`config.mk`:
```
export PLATFORM = ihp-sg13g2
export DESIGN_NAME = grey_code6_rx
export DESIGN_NICKNAME = d
export VERILOG_FILES = /design/src/rtl/grey_code6_rx.sv
export SDC_FILE = /design/constraint.sdc
export NUM_CORES = 1
export LEC_CHECK = 0
export ABC_AREA = 1
export BUFFER_PORTS_ARGS = -buffer_cell sg13g2_buf_2
export CORE_MARGIN = 30
export CORE_UTILIZATION = 35
export CTS_CLUSTER_SIZE = 4
export DETAILED_ROUTE_END_ITERATION = 10
export HOLD_SLACK_MARGIN = 0.02
export PLACE_DENSITY = 0.64
export SYNTH_ARGS = -nofsm -noshare
export SYNTH_HDL_FRONTEND = slang
export SYNTH_SLANG_ARGS = --single-unit
```
`constraint.sdc`:
```
create_clock -name clk -period 1.3 [get_ports clk]
set_input_delay 0 -clock clk [delete_from_list [all_inputs] [get_ports clk]]
set_output_delay 0 -clock clk [all_outputs]
set_load 0.02 [all_outputs]
```
`src/rtl/grey_code6_rx.sv`:
```
// Receive side of the 6-bit grey increment link: synchronise the foreign grey bus,
// decode it to binary, pulse incr once per legal +1 step and count accepted steps.
module grey_code6_rx #(
    parameter int SYNC_STAGES = 2,
    parameter int CNT_W       = 16
) (
    input  logic             clk,
    input  logic             rst,
    input  logic [5:0]       grey_in,
    input  logic             clr,
    input  logic             err_clr,
    output logic             valid,
    output logic [5:0]       binary,
    output logic             incr,
    output logic [CNT_W-1:0] count,
    output logic             err
);

    localparam int WAIT_W = $clog2(SYNC_STAGES + 1);

    typedef enum logic {
        INIT,
        TRACK
    } state_t;

    state_t             state_q;
    logic [WAIT_W-1:0]  wait_q;
    logic [5:0]         sync_q [SYNC_STAGES];
    logic [5:0]         prev_q;
    logic [5:0]         binary_q;
    logic               incr_q;
    logic [CNT_W-1:0]   count_q;
    logic               err_q;
    logic               valid_q;

    logic [5:0]         g_s;
    logic [5:0]         bin_d;
    logic [5:0]         diff;
    logic               moved;
    logic               one_bit;
    logic               step;
    logic               illegal;

    function automatic logic [5:0] grey2bin(input logic [5:0] g);
        logic [5:0] b;
        b[5] = g[5];
        for (int i = 4; i >= 0; i--) begin
            b[i] = b[i+1] ^ g[i];
        end
        return b;
    endfunction

    always_ff @(posedge clk or negedge rst) begin
        if (!rst) begin
            for (int i = 0; i < SYNC_STAGES; i++) begin
                sync_q[i] <= '0;
            end
        end else begin
            sync_q[0] <= grey_in;
            for (int i = 1; i < SYNC_STAGES; i++) begin
                sync_q[i] <= sync_q[i-1];
            end
        end
    end

    // Any change other than a single-bit +1 step is illegal; the baseline always
    // follows the bus so one glitch produces one error, not a stream of them.
    always_comb begin
        g_s     = sync_q[SYNC_STAGES-1];
        bin_d   = grey2bin(g_s);
        diff    = g_s ^ prev_q;
        moved   = |diff;
        one_bit = moved && ((diff & (diff - 6'd1)) == 6'd0);
        step    = one_bit && (bin_d == binary_q + 6'd1);
        illegal = moved && !step;
    end

    always_ff @(posedge clk or negedge rst) begin
        if (!rst) begin
            state_q  <= INIT;
            wait_q   <= '0;
            prev_q   <= '0;
            binary_q <= '0;
            incr_q   <= 1'b0;
            count_q  <= '0;
            err_q    <= 1'b0;
            valid_q  <= 1'b0;
        end else begin
            incr_q <= 1'b0;
            case (state_q)
                INIT: begin
                    // Hold off until stale pre-reset zeros have left the synchroniser.
                    if (wait_q == WAIT_W'(SYNC_STAGES)) begin
                        prev_q   <= g_s;
                        binary_q <= bin_d;
                        valid_q  <= 1'b1;
                        state_q  <= TRACK;
                    end else begin
                        wait_q <= wait_q + WAIT_W'(1);
                    end
                end
                TRACK: begin
                    if (moved) begin
                        prev_q   <= g_s;
                        binary_q <= bin_d;
                    end
                    if (step) begin
                        incr_q <= 1'b1;
                    end
                    if (clr) begin
                        count_q <= '0;
                    end else if (step) begin
                        count_q <= count_q + CNT_W'(1);
                    end
                    if (illegal) begin
                        err_q <= 1'b1;
                    end else if (err_clr) begin
                        err_q <= 1'b0;
                    end
                end
                default: state_q <= INIT;
            endcase
        end
    end

    assign valid  = valid_q;
    assign binary = binary_q;
    assign incr   = incr_q;
    assign count  = count_q;
    assign err    = err_q;

endmodule
```
`ihp-sg13g2_excerpts/config.mk`:
```
# Some lines of ihp-sg13g2/config.mk
# A value set with ?= is a default, which the design's own settings replace.
export DONT_USE_CELLS += \
sg13g2_lgcp_1 \
sg13g2_sighold \
sg13g2_slgcp_1 \
sg13g2_dfrbp_2
export IO_PLACER_V ?= Metal2
export IO_PLACER_H ?= Metal3
export MIN_ROUTING_LAYER    ?= Metal2
export MAX_ROUTING_LAYER    ?= Metal5
```
`ihp-sg13g2_excerpts/tech.lef`:
```
# Some lines of ihp-sg13g2/lef/sg13g2_tech.lef
LAYER Metal1
  TYPE ROUTING ;
  DIRECTION HORIZONTAL ;
  PITCH 0.42 ;
  WIDTH 0.16 ;
END Metal1
LAYER Metal2
  TYPE ROUTING ;
  DIRECTION VERTICAL ;
  PITCH 0.48 ;
  WIDTH 0.20 ;
END Metal2
LAYER Metal3
  TYPE ROUTING ;
  DIRECTION HORIZONTAL ;
  PITCH 0.42 ;
  WIDTH 0.20 ;
END Metal3
LAYER Metal4
  TYPE ROUTING ;
  DIRECTION VERTICAL ;
  PITCH 0.48 ;
  WIDTH 0.20 ;
END Metal4
LAYER Metal5
  TYPE ROUTING ;
  DIRECTION HORIZONTAL ;
  PITCH 0.42 ;
  WIDTH 0.20 ;
END Metal5
# Some lines of ihp-sg13g2/lef/sg13g2_stdcell.lef
SITE CoreSite
  CLASS CORE ;
  SIZE 0.48 BY 3.78 ;
END CoreSite
```
`ihp-sg13g2_excerpts/setRC.tcl`:
```
# Some lines of ihp-sg13g2/setRC.tcl
# kohm/um and pF/um, for estimates until the routed wires are extracted.
set_layer_rc -layer Metal2 -resistance 2.53519E-03 -capacitance 1.69121E-04
set_layer_rc -layer Metal3 -resistance 1.54329E-03 -capacitance 1.82832E-04
set_layer_rc -layer Metal4 -resistance 6.31424E-04 -capacitance 1.66454E-04
set_layer_rc -layer Metal5 -resistance 6.84051E-04 -capacitance 8.57431E-05
set_wire_rc -signal -resistance 2.07259E-03 -capacitance 1.73072E-04
set_wire_rc -clock -resistance 2.48603E-03 -capacitance 1.44812E-04
```
`ihp-sg13g2_excerpts/cells.lib`:
```
/* Parts of the Liberty data used for synthesis and timing (excerpt, values as in the source). It
   holds, for a selection of cell families, the type with the most instances after synthesis of run
   1. It also covers part of the worst setup path after layout of run 1. Some of that path's arcs
   have their delay table, in full. Further tables are examples, with their first few index points
   only. Everything else is left out. */
/* ihp-sg13g2/lib/sg13g2_stdcell_typ_1p20V_25C.lib */
library (sg13g2_stdcell_typ_1p20V_25C) {
  delay_model : table_lookup;
  capacitive_load_unit (1,pf);
  leakage_power_unit : "1pW";
  time_unit : "1ns";
  voltage_unit : "1V";
  nom_temperature : 25;
  nom_voltage : 1.2;
  operating_conditions (sg13g2_stdcell_typ_1p20V_25C) {
    process : 1;
    temperature : 25;
    voltage : 1.2;
  }
  lu_table_template (TIMING_DELAY_7x7ds1) {
    variable_1 : input_net_transition;
    variable_2 : total_output_net_capacitance;
  }
  power_lut_template (passive_POWER_7x1ds1) {
    variable_1 : input_transition_time;
  }
  cell (sg13g2_buf_4) {
    area : 14.5152;
    pin (X) {
      direction : "output";
      function : "A";
      max_capacitance : 1.2;
      timing () {
        related_pin : "A";
        timing_sense : positive_unate;
        timing_type : combinational;
        cell_fall (TIMING_DELAY_7x7ds1) {
          index_1 ("0.0186, 0.0966, 0.174, 0.3294, 0.6408, 1.263, 2.5074");
          index_2 ("0.001, 0.0936, 0.156, 0.2592, 0.432, 0.72, 1.2");
          values ( \
            "0.0624446, 0.126646, 0.162059, 0.219971, 0.3164, 0.47678, 0.744084", \
            "0.0998451, 0.165055, 0.200625, 0.258456, 0.354944, 0.515315, 0.782426", \
            "0.124525, 0.191821, 0.227359, 0.285247, 0.381483, 0.541902, 0.809068", \
            "0.159644, 0.231784, 0.267445, 0.325087, 0.421314, 0.581694, 0.848629", \
            "0.206049, 0.287523, 0.324136, 0.381138, 0.476863, 0.636349, 0.903047", \
            "0.260422, 0.356317, 0.393672, 0.451581, 0.546171, 0.704788, 0.970741", \
            "0.316414, 0.433542, 0.476436, 0.536923, 0.632485, 0.792146, 1.05667" \
          );
        }
      }
    }
    pin (A) {
      direction : "input";
      capacitance : 0.00370215;
    }
  }
  cell (sg13g2_dfrbpq_1) {
    area : 48.9888;
    cell_leakage_power : 510.516;
    pin (Q) {
      direction : "output";
      function : "IQ";
      max_capacitance : 0.3;
    }
    pin (CLK) {
      direction : "input";
      capacitance : 0.00276968;
      internal_power () {
        rise_power (passive_POWER_7x1ds1) {
          index_1 ("0.0186, 0.0966");
          values ( \
            "0.0110468, 0.0106605" \
          );
        }
      }
    }
    pin (D) {
      direction : "input";
      capacitance : 0.00141962;
    }
    pin (RESET_B) {
      direction : "input";
      capacitance : 0.00508666;
    }
    ff (IQ,IQN) {
      clear : "RESET_B'";
      clocked_on : "CLK";
      next_state : "D";
    }
  }
  cell (sg13g2_inv_1) {
    area : 5.4432;
    cell_leakage_power : 63.0032;
    pin (Y) {
      direction : "output";
      function : "!(A)";
      max_capacitance : 0.3;
    }
    pin (A) {
      direction : "input";
      capacitance : 0.00286745;
    }
  }
  cell (sg13g2_nand2_1) {
    area : 7.2576;
    cell_leakage_power : 81.2456;
    pin (Y) {
      direction : "output";
      function : "!(A*B)";
      max_capacitance : 0.3;
    }
    pin (A) {
      direction : "input";
      capacitance : 0.00288593;
    }
    pin (B) {
      direction : "input";
      capacitance : 0.00297812;
    }
  }
  cell (sg13g2_nand3_1) {
    area : 9.072;
    pin (Y) {
      direction : "output";
      function : "!(A*B*C)";
      max_capacitance : 0.3;
      timing () {
        related_pin : "C";
        timing_sense : negative_unate;
        timing_type : combinational;
        cell_fall (TIMING_DELAY_7x7ds1) {
          index_1 ("0.0186, 0.0966, 0.174, 0.3294, 0.6408, 1.263, 2.5074");
          index_2 ("0.001, 0.0234, 0.039, 0.0648, 0.108, 0.18, 0.3");
          values ( \
            "0.0571511, 0.192513, 0.285443, 0.439264, 0.696317, 1.12471, 1.839", \
            "0.0828929, 0.223763, 0.317191, 0.471129, 0.728545, 1.15743, 1.87152", \
            "0.099889, 0.250183, 0.344842, 0.499122, 0.756678, 1.18554, 1.8998", \
            "0.123249, 0.295429, 0.395541, 0.55316, 0.811579, 1.24064, 1.95658", \
            "0.153729, 0.37037, 0.482429, 0.65214, 0.919915, 1.35218, 2.06685", \
            "0.191117, 0.4857, 0.621321, 0.817591, 1.11162, 1.56554, 2.29138", \
            "0.248953, 0.650458, 0.832689, 1.07665, 1.42319, 1.93123, 2.70611" \
          );
        }
      }
    }
    pin (A) {
      direction : "input";
      capacitance : 0.00287977;
    }
    pin (B) {
      direction : "input";
      capacitance : 0.00300949;
    }
    pin (C) {
      direction : "input";
      capacitance : 0.00297917;
    }
  }
  cell (sg13g2_nor2_1) {
    area : 7.2576;
    cell_leakage_power : 82.9235;
    pin (Y) {
      direction : "output";
      function : "!(A+B)";
      max_capacitance : 0.3;
    }
    pin (A) {
      direction : "input";
      capacitance : 0.00304068;
    }
    pin (B) {
      direction : "input";
      capacitance : 0.00291906;
    }
  }
  cell (sg13g2_nor2_2) {
    area : 10.8864;
    pin (Y) {
      direction : "output";
      function : "!(A+B)";
      max_capacitance : 0.3;
      timing () {
        related_pin : "B";
        timing_sense : negative_unate;
        timing_type : combinational;
        cell_rise (TIMING_DELAY_7x7ds1) {
          index_1 ("0.0186, 0.0966, 0.174, 0.3294, 0.6408, 1.263, 2.5074");
          index_2 ("0.001, 0.0234, 0.039, 0.0648, 0.108, 0.18, 0.3");
          values ( \
            "0.0310609, 0.0993172, 0.144975, 0.219761, 0.344584, 0.552478, 0.899323", \
            "0.0515849, 0.133242, 0.179925, 0.255235, 0.380412, 0.588677, 0.935714", \
            "0.062146, 0.161613, 0.212425, 0.289809, 0.415365, 0.623506, 0.970105", \
            "0.0767924, 0.204997, 0.266687, 0.354271, 0.486423, 0.696637, 1.04305", \
            "0.0960221, 0.26652, 0.346924, 0.456857, 0.612191, 0.839146, 1.19266", \
            "0.121341, 0.34647, 0.454533, 0.599503, 0.797765, 1.07213, 1.46405", \
            "0.153764, 0.45101, 0.594452, 0.790402, 1.05603, 1.41106, 1.90204" \
          );
        }
      }
    }
    pin (A) {
      direction : "input";
      capacitance : 0.00580332;
    }
    pin (B) {
      direction : "input";
      capacitance : 0.00560432;
    }
  }
}
```
Use of the excerpt's cells after synthesis of run 1

Cells by type:

| cell             | count | area of all instances (µm²) |
|---|---|---|
| nand2_1          | 52    | 377.4 |
| nand3_1          | 49    | 444.5 |
| dfrbpq_1         | 45    | 2,204.5 |
| inv_1            | 31    | 168.7 |
| nor2_1           | 26    | 188.7 |
| buf_4            | 4     | 58.1 |
| nor2_2           | 2     | 21.8 |
| other types (16) | 79    | 887.2 |
| all cells        | 288   | 4,350.9 |

Slew, load and delay along the final worst setup path of run 1

Extracted parasitics: loads include the wires, and delays are computed at the effective capacitance, not at the whole load.

Path type: register to register
Clock arrival at the launching flip-flop: 0.2320 ns

Arcs:

| cell     | pins   | edge in and out | wire delay to the input (ns) | input slew (ns) | fanout | output load (pF) | cell delay (ns) | output arrival (ns) |
|---|---|---|---|---|---|---|---|---|
| dfrbpq_2 | CLK->Q | rise->rise      | 0.0000                       | 0.0455          | 2      | 0.0068           | 0.1896          | 0.4216 |
| nand3_1  | C->Y   | rise->fall      | 0.0000                       | 0.0294          | 1      | 0.0043           | 0.0805          | 0.5021 |
| buf_4    | A->X   | fall->fall      | 0.0000                       | 0.0602          | 3      | 0.0194           | 0.0951          | 0.5973 |
| nor2_2   | B->Y   | fall->rise      | 0.0003                       | 0.0301          | 2      | 0.0152           | 0.0785          | 0.6761 |
| xnor2_1  | B->Y   | rise->rise      | 0.0002                       | 0.0797          | 1      | 0.0081           | 0.1149          | 0.7912 |
| xnor2_1  | B->Y   | rise->rise      | 0.0001                       | 0.1004          | 1      | 0.0108           | 0.1383          | 0.9296 |
| nand2_2  | B->Y   | rise->fall      | 0.0002                       | 0.1228          | 1      | 0.0071           | 0.0778          | 1.0075 |
| nor2_2   | B->Y   | fall->rise      | 0.0001                       | 0.0435          | 1      | 0.0069           | 0.0566          | 1.0642 |
| nand2_2  | B->Y   | rise->fall      | 0.0001                       | 0.0489          | 2      | 0.0147           | 0.0740          | 1.1383 |
| a21oi_2  | B1->Y  | fall->rise      | 0.0002                       | 0.0627          | 1      | 0.0044           | 0.0654          | 1.2039 |
| nand3_1  | C->Y   | rise->fall      | 0.0000                       | 0.0510          | 2      | 0.0088           | 0.1160          | 1.3199 |
| buf_4    | A->X   | fall->fall      | 0.0000                       | 0.1008          | 8      | 0.0383           | 0.1272          | 1.4472 |
| nand3_1  | A->Y   | fall->rise      | 0.0006                       | 0.0445          | 1      | 0.0047           | 0.0450          | 1.4928 |
| nand2_1  | A->Y   | rise->fall      | 0.0000                       | 0.0583          | 1      | 0.0042           | 0.0564          | 1.5492 |

Data arrival time: 1.5493 ns
Required time: 1.4131 ns
Setup slack: -0.1362 ns

==> impl_metrics.toml, run 1 <==
[placed_design]
dp.cells = 383
io_buffers = 34
place.gp.congestion = 0.474
hpwlAfterDp_um = 6570
post-place-ws_ns = -0.162
postPlaceCellArea_um2 = 5110

[critical_path]
cp_common_cell = "nand3_1"
rr_startpoint = "binary[2]$_DFFE_PN0P_"
crit_slowest_cell = "dfrbpq_2"
crit_required_ns = 1.41
slowest_delay_ns = 0.19
cp_max_fo = 8
endpoint_kind = "register"
path_class = "reg -> reg"
critPathBufInv = 2
cp_cell_sequence = "nand3_1 > buf_4 > nor2_2 > xnor2_1 > xnor2_1 > nand2_2 > nor2_2 > nand2_2 > a21oi_2 > nand3_1 > buf_4 > nand3_1 > nand2_1"
cp-start-kind = "register"
crit_family = "simple AND/OR/NAND/NOR gates"
cp.arrival_ns = 1.55
startpoint = "binary[2]$_DFFE_PN0P_"

[clock_network]
cts_tree = "built"
htreeDepth = 3
clkLatencyLatePin_ns = 0.24
cts-root-buf = "buf_4"
clk_pin_slew_ns = 0.05
cts_sinks = 45
clock_path_buffers = 2
cts_buffers = 9

[sta]
setup_slack_ns = -0.136
max-slew-margin-rel_pct = 91.2
max_freq_ghz = 0.696
fin_crit_ns = 1.44
rsz0062_at_grt = "true"
tightest_slew_ns = 0.220
hold_viol = 0
holdWs_ns = 0.0445
setup_violations = 18
fanout_violations = 0
tns_ns = -2.12
slew_violations = 0
clock_skew_ns = 0.0116
post-route-period-util_pct = 110

[synthesis]
synth_warnings = 1
synth_nets = 298
muxShareOfSynthArea_pct = 0
yosysSeqAreaShare_pct = 50.7
yosys.area_share.simple_pct = 32.5
synthXorXnorAreaFrac_pct = 5.34
ys_ff_latch = 45
syn_area_um2 = 4350
synth_comb_area_leader = "simple AND/OR/NAND/NOR gates"
ys_types = 23
yosysTopAreaCell = "dfrbpq_1"
syn_inst = 288
synth.area.top_cells = "dfrbpq_1, nand3_1, nand2_1"
synth-compound-area-share_pct = 3.96
synth_top_area_share_pct = 50.7
avgSynthCellArea_um2 = 15.1

[outcome]
outcome = "finished with violations"
violations = "setup timing"

[die]
taps = 0
die-area_um2 = 29400
core_area_um2 = 12200
die_w_um = 171
row_count = 29
start_util_pct = 35.8
num_io_pins = 35
die_height_um = 171

[layout]
nets = 418
final_common_cell = "buf_1"
stdcell_area_um2 = 5520
final_util_pct = 45.5
num_antenna_cells = 0
final_cell_mix = "buf_1, nand3_1, nand2_1"
final_cells = 413
syn_to_final_growth_pct = 27.0
drive_gt1_share_pct = 21.1
nFillCells = 776

[power]
pwr_density_cell_nw_per_um2 = 516
peakVddDrop_uv = 5480
fin_total_pwr_mw = 2.85
leakage_nw = 435

[global_route]
grt_max_degree = 9
grt_usage_pct = 4.00
antenna_found_initial = 0
grt_overflow = 0
grt_pass1_vias = 2294
grt_pass1_wl_um = 13500

[drt]
via_per_inst = 5.35
vias = 2211
drtIter0Drc = 77
first_pass_iters = 4
drt-total-wl_um = 8320
wire_per_inst_um = 20.1
drc_errors = 0
ant_nets = 0

[hold_path]
worstHoldPathType = "in -> reg"
min-delay-start = "clr"

[run]
drv_cap = 0
==> per-layer routing <==
metal   up-vias  GRT usage, %  wire (um)
Metal2      960          10.2       4630
Metal1     1211             -          -
Metal5        -             0          0
Metal4        0        0.0769        196
Metal3       40          6.21       3490
==> synthesized netlist by cell type <==
library cell,n
a21oi_1,10
nor2_2,2
nand2_1,52
inv_4,1
a21o_1,1
inv_2,2
nand4_1,4
buf_1,4
a21oi_2,1
nor3_2,4
nor2b_1,3
xnor2_1,14
o21ai_1,6
inv_1,31
buf_8,2
buf_4,4
dfrbpq_1,45
nand2b_1,3
nand2_2,10
xor2_1,2
nand3_1,49
nor2_1,26
nor3_1,12
==> where the power goes <==
part / switching (mW) / internal [mW]
Sequential: 0.0183 / 1.89
Combinational: 0.180 / 0.144
Clock: 0.328 / 0.296
==> worst reg2reg max path, delay by kind of cell, from the launching register on <==
family	cells	stage delay, ns
and+or+nand+nor	8	0.60
xor gates and xnor gates	2	0.26
DFF	1	0.19
AOI/OAI and AO/OA	1	0.07
buffers and inverters	2	0.23
==> repair_timing <==
item | in CTS | in global routing
setup buffers | 3 | 4
setup endpoints to repair | 29 | 29
hold endpoints to repair | 11 | 0
hold buffers | 8 | 0
pin swaps | 7 | 7
gates resized for setup | 5 | 7
==> sequential cells by signal, indices dropped and copies added, names as in the netlist <==
register  cells
g_s           6
wait_q        2
valid         1
state_q       1
count        16
binary        5
prev_q        6
sync_q        6
err           1
incr          1
==> worst paths after layout <==
path	end	slack, ns	cells after the start
worst min-delay path	count[12]$_DFFE_PN0P_	0.04	4
worst max register to register	count[14]$_DFFE_PN0P_	-0.14	13
min in group asynchronous	count[0]$_DFFE_PN0P_	0.34	2
max in group asynchronous	count[1]$_DFFE_PN0P_	0.51	4
worst min register to register	g_s[2]$_DFF_PN0_	0.19	0
worst max-delay path	count[14]$_DFFE_PN0P_	-0.14	13
==> area by class of cell <==
class                           instances  area [um2]  area share, %
Clock inverter                          3        16.3          0.296
Timing Repair Buffer                  119        1100           19.9
Sequential cell                        45        2220           40.1
Multi-Input combinational cell        199        1840           33.3
Clock buffer                           13         160           2.89
Inverter                               34         194           3.51
==> logic make-up (layout without fill, tap and decap cells) <==
| family | Yosys count | in the layout |
|---|---|---|
| and+or+nand+nor | 165 | 165 |
| DFF | 45 | 45 |
| buffers and inverters | 44 | 169 |
| AOI/OAI and AO/OA | 18 | 18 |
| xor gates and xnor gates | 16 | 16 |
(Power assumes the default switching activity.)
==> inputs of run 2 (changes only) <==
ABC_AREA = not set   (was 1)
CTS_CLUSTER_DIAMETER = 60   (was not set)
==> run 2 against run 1 <==
Against the previous run:
- the flow still finishes with violations (setup timing)
- wire length did not move
- via count fell by 7.7%
- critical path type unchanged
- flip-flop and latch count did not move
- register-to-register slack worse by 0.02 ns
- power up 3.6%
- synthesized cell count is 17% lower
- largest cell class unchanged
- critical path depth fell by 4
- highest routed layer unchanged
- count of clock-buffer cells in the layout is 1 lower
- worst hold slack improved by 0.063 ns
- combinational power grew 31%
==> impl_metrics.toml, run 2 <==
[die]
die_w_um = 170
core_area_um2 = 11600
num_io_pins = 35
taps = 0
die_height_um = 170
start_util_pct = 36.5
row_count = 28
die-area_um2 = 28800

[critical_path]
rr_endpoint = "count[8]$_DFFE_PN0P_"
slowest_delay_ns = 0.19
cp-start-kind = "register"
endpoint = "count[8]$_DFFE_PN0P_"
endpoint_kind = "register"
rr_startpoint = "g_s[2]$_DFF_PN0_"
cp_common_cell = "nand4_1"
critPathBufInv = 2
startpoint = "g_s[2]$_DFF_PN0_"
path_class = "reg -> reg"
r2r_cells = 9
r2r_slack_ns = -0.16
crit_required_ns = 1.41
cp.arrival_ns = 1.57
cp.depth = 9
cp_cell_sequence = "xor2_1 > nor3_2 > nand4_1 > a221oi_1 > nand4_1 > buf_4 > buf_2 > or4_1 > nand4_1"
cp_max_fo = 8
crit_family = "simple AND/OR/NAND/NOR gates"
crit_slowest_cell = "dfrbpq_2"

[layout]
largest_register_ffs = 16
final_common_cell = "buf_1"
final_cell_mix = "buf_1, buf_2, dfrbpq_1"
nets = 374
nFillCells = 700
syn_to_final_growth_pct = 30.1
num_antenna_cells = 0
drive_gt1_share_pct = 21.7
multi_input_area_um2 = 1880
seqCellArea_um2 = 2220
final_cells = 368

[placed_design]
post-place-ws_ns = -0.200
hpwlAfterDp_um = 6440
dp.cells = 336
io_buffers = 34
place.gp.congestion = 0.487

[clock_network]
cts_tree = "built"
clock_path_buffers = 2
clk_pin_slew_ns = 0.04
htreeDepth = 3
cts_sinks = 45
clkLatencyLatePin_ns = 0.23
cts_buffers = 9
cts-root-buf = "buf_4"

[global_route]
grt_max_degree = 9
grt_overflow = 0
grt_pass1_vias = 2141
grt_pass1_wl_um = 13400
grt_usage_pct = 4.11
antenna_found_initial = 0

[sta]
fin_crit_ns = 1.46
post-route-period-util_pct = 112
fanout_violations = 0
setup_slack_ns = -0.158
setup_violations = 18
rsz0062_at_grt = "true"
clock_skew_ns = 0.00517
tns_ns = -2.35
slew_violations = 0
tightest_slew_ns = 0.229
max-slew-margin-rel_pct = 90.9
holdWs_ns = 0.107
hold_viol = 0
max_freq_ghz = 0.686

[synthesis]
synth_commonest_cells = "dfrbpq_1, nand2_1, nand3_1, o21ai_1, or4_1"
yosysTopAreaCell = "dfrbpq_1"
synth_nets = 248
syn_area_um2 = 4220
synth_warnings = 1
synth_top_area_share_pct = 52.2
ys_types = 27
ys_ff_latch = 45
synthMostInstantiatedCell = "dfrbpq_1"
yosysSeqAreaShare_pct = 52.2
synth.area.top_cells = "dfrbpq_1, nand2_1, or4_1"
yosys_most_used_dff = "dfrbpq_1"
syn_inst = 238
avgSynthCellArea_um2 = 17.7

[outcome]
outcome = "finished with violations"
violations = "setup timing"

[drt]
drc_errors = 0
first_pass_iters = 4
vias = 2040
wl_metal4_um = 131
via_per_inst = 5.54
ant_nets = 0
drt-total-wl_um = 8320
wire_per_inst_um = 22.6
drtIter0Drc = 138
dr_wl_metal3_um = 3430
metal2_length_um = 4760

[power]
leakage_nw = 408
pwr_density_cell_nw_per_um2 = 538
peakVddDrop_uv = 5150

[hold_path]
whs_path_depth = 4
worstHoldPathType = "in -> reg"

[run]
drv_cap = 0
[run 2: cell count changes after synthesis, moves of 7 or more]
cell / change
a21oi_1: -7
a22oi_1: +9
inv_1: -22
mux2_1: +11
nand2_1: -23
nand2_2: -10
nand3_1: -30
nor2_1: -19
nor2b_1: +9
o21ai_1: +12
or4_1: +14
[run 2: cells by family (layout without fill, tap and decap cells)]
group,count (synthesis),count (layout),share of synthesized area [%]
AND/OR/NAND/NOR,110,110,24.9
flip-flops,45,45,52.2
AO/OA/AOI/OAI,33,33,7.81
buffers and inverters,21,151,4.17
XOR/XNOR,18,18,6.19
multiplexers,11,11,4.73
[run 2: area by class of cell]
type	instances	area share (%)
Clock buffer	12	2.77
Inverter	9	0.892
Multi-Input combinational cell	172	34.2
Timing Repair Buffer	127	21.4
Sequential cell	45	40.4
Clock inverter	3	0.297
[run 2: through the flow]
stage	total power [mW]	utilization [%]	cell area, um2
6_report	2.96	47.4	5490
3_5_place_dp	2.36	43.5	5040
4_1_cts	2.98	46.8	5430
2_1_floorplan	2.17	-	4230
5_1_grt	3.08	47.4	5490
3_3_place_gp	2.35	43.5	5040
[run 2: worst min-delay path by stage]
| stage | from | to | slack [ns] |
|---|---|---|---|
| detailed placement | grey_in[1] | sync_q[7]$_DFF_PN0_ | 0.09 |
| finish | clr | count[14]$_DFFE_PN0P_ | 0.11 |
| floorplan | grey_in[4] | sync_q[10]$_DFF_PN0_ | 0.03 |
| global route | clr | count[8]$_DFFE_PN0P_ | 0.11 |
| CTS | clr | count[14]$_DFFE_PN0P_ | 0.09 |
| global placement | grey_in[4] | sync_q[10]$_DFF_PN0_ | 0.09 |
[run 2: what timing repair did]
action,in CTS,in global routing
setup buffers,5,6
setup endpoints to repair,28,28
hold endpoints to repair,11,0
hold buffers,8,0
pin swaps,8,11
gates resized for setup,14,9
[run 2: power by group]
group / internal (mW) / switching [mW] / total [mW]
combinational: 0.204 / 0.220 / 0.424
sequential: 1.92 / 0.0202 / 1.94
clock: 0.287 / 0.309 / 0.596
[run 2: tightest hold or removal path: cells and delay by family]
| family | cells | cell delay [ns] |
|---|---|---|
| AOI/OAI and AO/OA | 2 | 0.17 |
| buffers and inverters | 2 | 0.14 |
[run 2: routing by layer]
metal | global-route usage [%] | up-vias | part of all wire, %
Metal5 | 0 | - | 0
Metal1 | - | 1133 | -
Metal3 | 6.02 | 36 | 41
Metal2 | 11.0 | 871 | 57
Metal4 | 0.0155 | 0 | 1.6
==> inputs of run 3 (changes only) <==
CORE_ASPECT_RATIO = 0.9   (was not set)
SKIP_LAST_GASP = 1   (was not set)
==> run 3 against run 2 <==
Against the previous run:
- the flow still finishes with violations (setup timing)
- sequential power hardly changed
- fmax fell by 2.6%
- wire length up 1.7%
==> impl_metrics.toml, run 3 (synthesized netlist as in run 2, its figures left out) <==
[outcome]
outcome = "finished with violations"
violations = "setup timing"

[sta]
max_freq_ghz = 0.668
holdWs_ns = 0.0538
setup_violations = 25
max-slew-margin-rel_pct = 91.4
fanout_violations = 0
fin_crit_ns = 1.50
slew_violations = 0
hold_viol = 0
tightest_slew_ns = 0.215
tns_ns = -3.26
post-route-period-util_pct = 115
setup_slack_ns = -0.197
clock_skew_ns = 0.00910
rsz0062_at_grt = "true"

[die]
die_height_um = 164
start_util_pct = 35.9
taps = 0
die_w_um = 176
die-area_um2 = 28900
row_count = 27
num_io_pins = 35
core_area_um2 = 11800

[layout]
final_cells = 365
num_antenna_cells = 0
final_common_cell = "buf_1"
largest_register_ffs = 16
final_cell_mix = "buf_1, buf_2, dfrbpq_1"
final_util_pct = 46.6
syn_to_final_growth_pct = 29.8
nFillCells = 722
nets = 370
drive_gt1_share_pct = 20.3
stdcell_area_um2 = 5480

[clock_network]
clock_path_buffers = 2
cts-root-buf = "buf_4"
clk_pin_slew_ns = 0.05
cts_buffers = 9
htreeDepth = 3
cts_sinks = 45
cts_tree = "built"
clkLatencyLatePin_ns = 0.23

[hold_path]
worstHoldPathType = "in -> reg"

[critical_path]
endpoint_kind = "register"
r2r_cells = 9
cp_max_fo = 8
rr_startpoint = "g_s[5]$_DFF_PN0_"
r2r_slack_ns = -0.20
path_class = "reg -> reg"
rr_endpoint = "count[7]$_DFFE_PN0P_"
endpoint = "count[7]$_DFFE_PN0P_"
cp.arrival_ns = 1.62
cp-start-kind = "register"
crit_required_ns = 1.42
startpoint = "g_s[5]$_DFF_PN0_"

[power]
peakVddDrop_uv = 5320
leakage_nw = 420
fin_total_pwr_mw = 2.97
pwr_density_cell_nw_per_um2 = 542

[drt]
wl_metal4_um = 90
metal2_length_um = 4840
first_pass_iters = 5
wire_per_inst_um = 23.2
ant_nets = 0
vias = 2069
dr_wl_metal3_um = 3530
drtIter0Drc = 110
drc_errors = 0
drt-total-wl_um = 8460
via_per_inst = 5.67

[placed_design]
place.gp.congestion = 0.491
post-place-ws_ns = -0.241
dp.cells = 334
hpwlAfterDp_um = 6450
io_buffers = 34
postPlaceCellArea_um2 = 5020

[global_route]
antenna_found_initial = 0
grt_usage_pct = 4.12
grt_overflow = 0
grt_max_degree = 9
grt_pass1_vias = 2111
grt_pass1_wl_um = 13500

[run]
drv_cap = 0
run 3: cell types whose count changed in the layout (fill, tap and decap cells not counted), sizes merged:
cell and change:
buf -3
run 3: how the worst min path moves through the flow:
stage	from	end	slack (ns)	depth (start not counted)
finish	clr	count[6]$_DFFE_PN0P_	0.05	4
global route	clr	count[9]$_DFFE_PN0P_	0.06	4
CTS	clr	count[6]$_DFFE_PN0P_	0.04	4
detailed placement	grey_in[0]	sync_q[6]$_DFF_PN0_	0.09	1
global placement	grey_in[4]	sync_q[10]$_DFF_PN0_	0.09	1
floorplan	grey_in[4]	sync_q[10]$_DFF_PN0_	0.03	0
run 3: power by group:
group / switching [mW] / total (mW) / internal (mW)
clock: 0.319 / 0.615 / 0.296
combinational: 0.220 / 0.423 / 0.203
sequential: 0.0189 / 1.93 / 1.92
total: 0.557 / 2.97 / 2.41
run 3: what timing repair did:
action,4_1_cts,5_1_grt
pin swaps,7,12
setup buffers,6,2
hold endpoints to repair,9,0
setup endpoints to repair,28,28
gates resized for setup,7,13
hold buffers,8,0
run 3: routing by layer:
layer | vias up | track usage [%] | share of wire [%]
Metal4 | 0 | 0.0158 | 1.1
Metal5 | - | 0 | 0
Metal2 | 916 | 10.7 | 57
Metal1 | 1128 | - | -
Metal3 | 25 | 6.29 | 42
run 3: cell type report:
class,count,area [um2],share of cell area [%]
clock buffers,13,160,2.91
flip-flops and latches,45,2220,40.5
inverters,9,49.0,0.894
clock inverters,3,16.3,0.298
repair buffers,123,1160,21.1
multi-input cells,172,1880,34.3
run 3: critical path: stages, from the launching register on:
cell	delay, ns
dfrbpq_2	0.19
xor2_1	0.14
and3_1	0.14
nand4_1	0.11
a221oi_1	0.23
nand4_1	0.13
buf_4	0.13
buf_4	0.10
or4_1	0.16
nand3_1	0.05
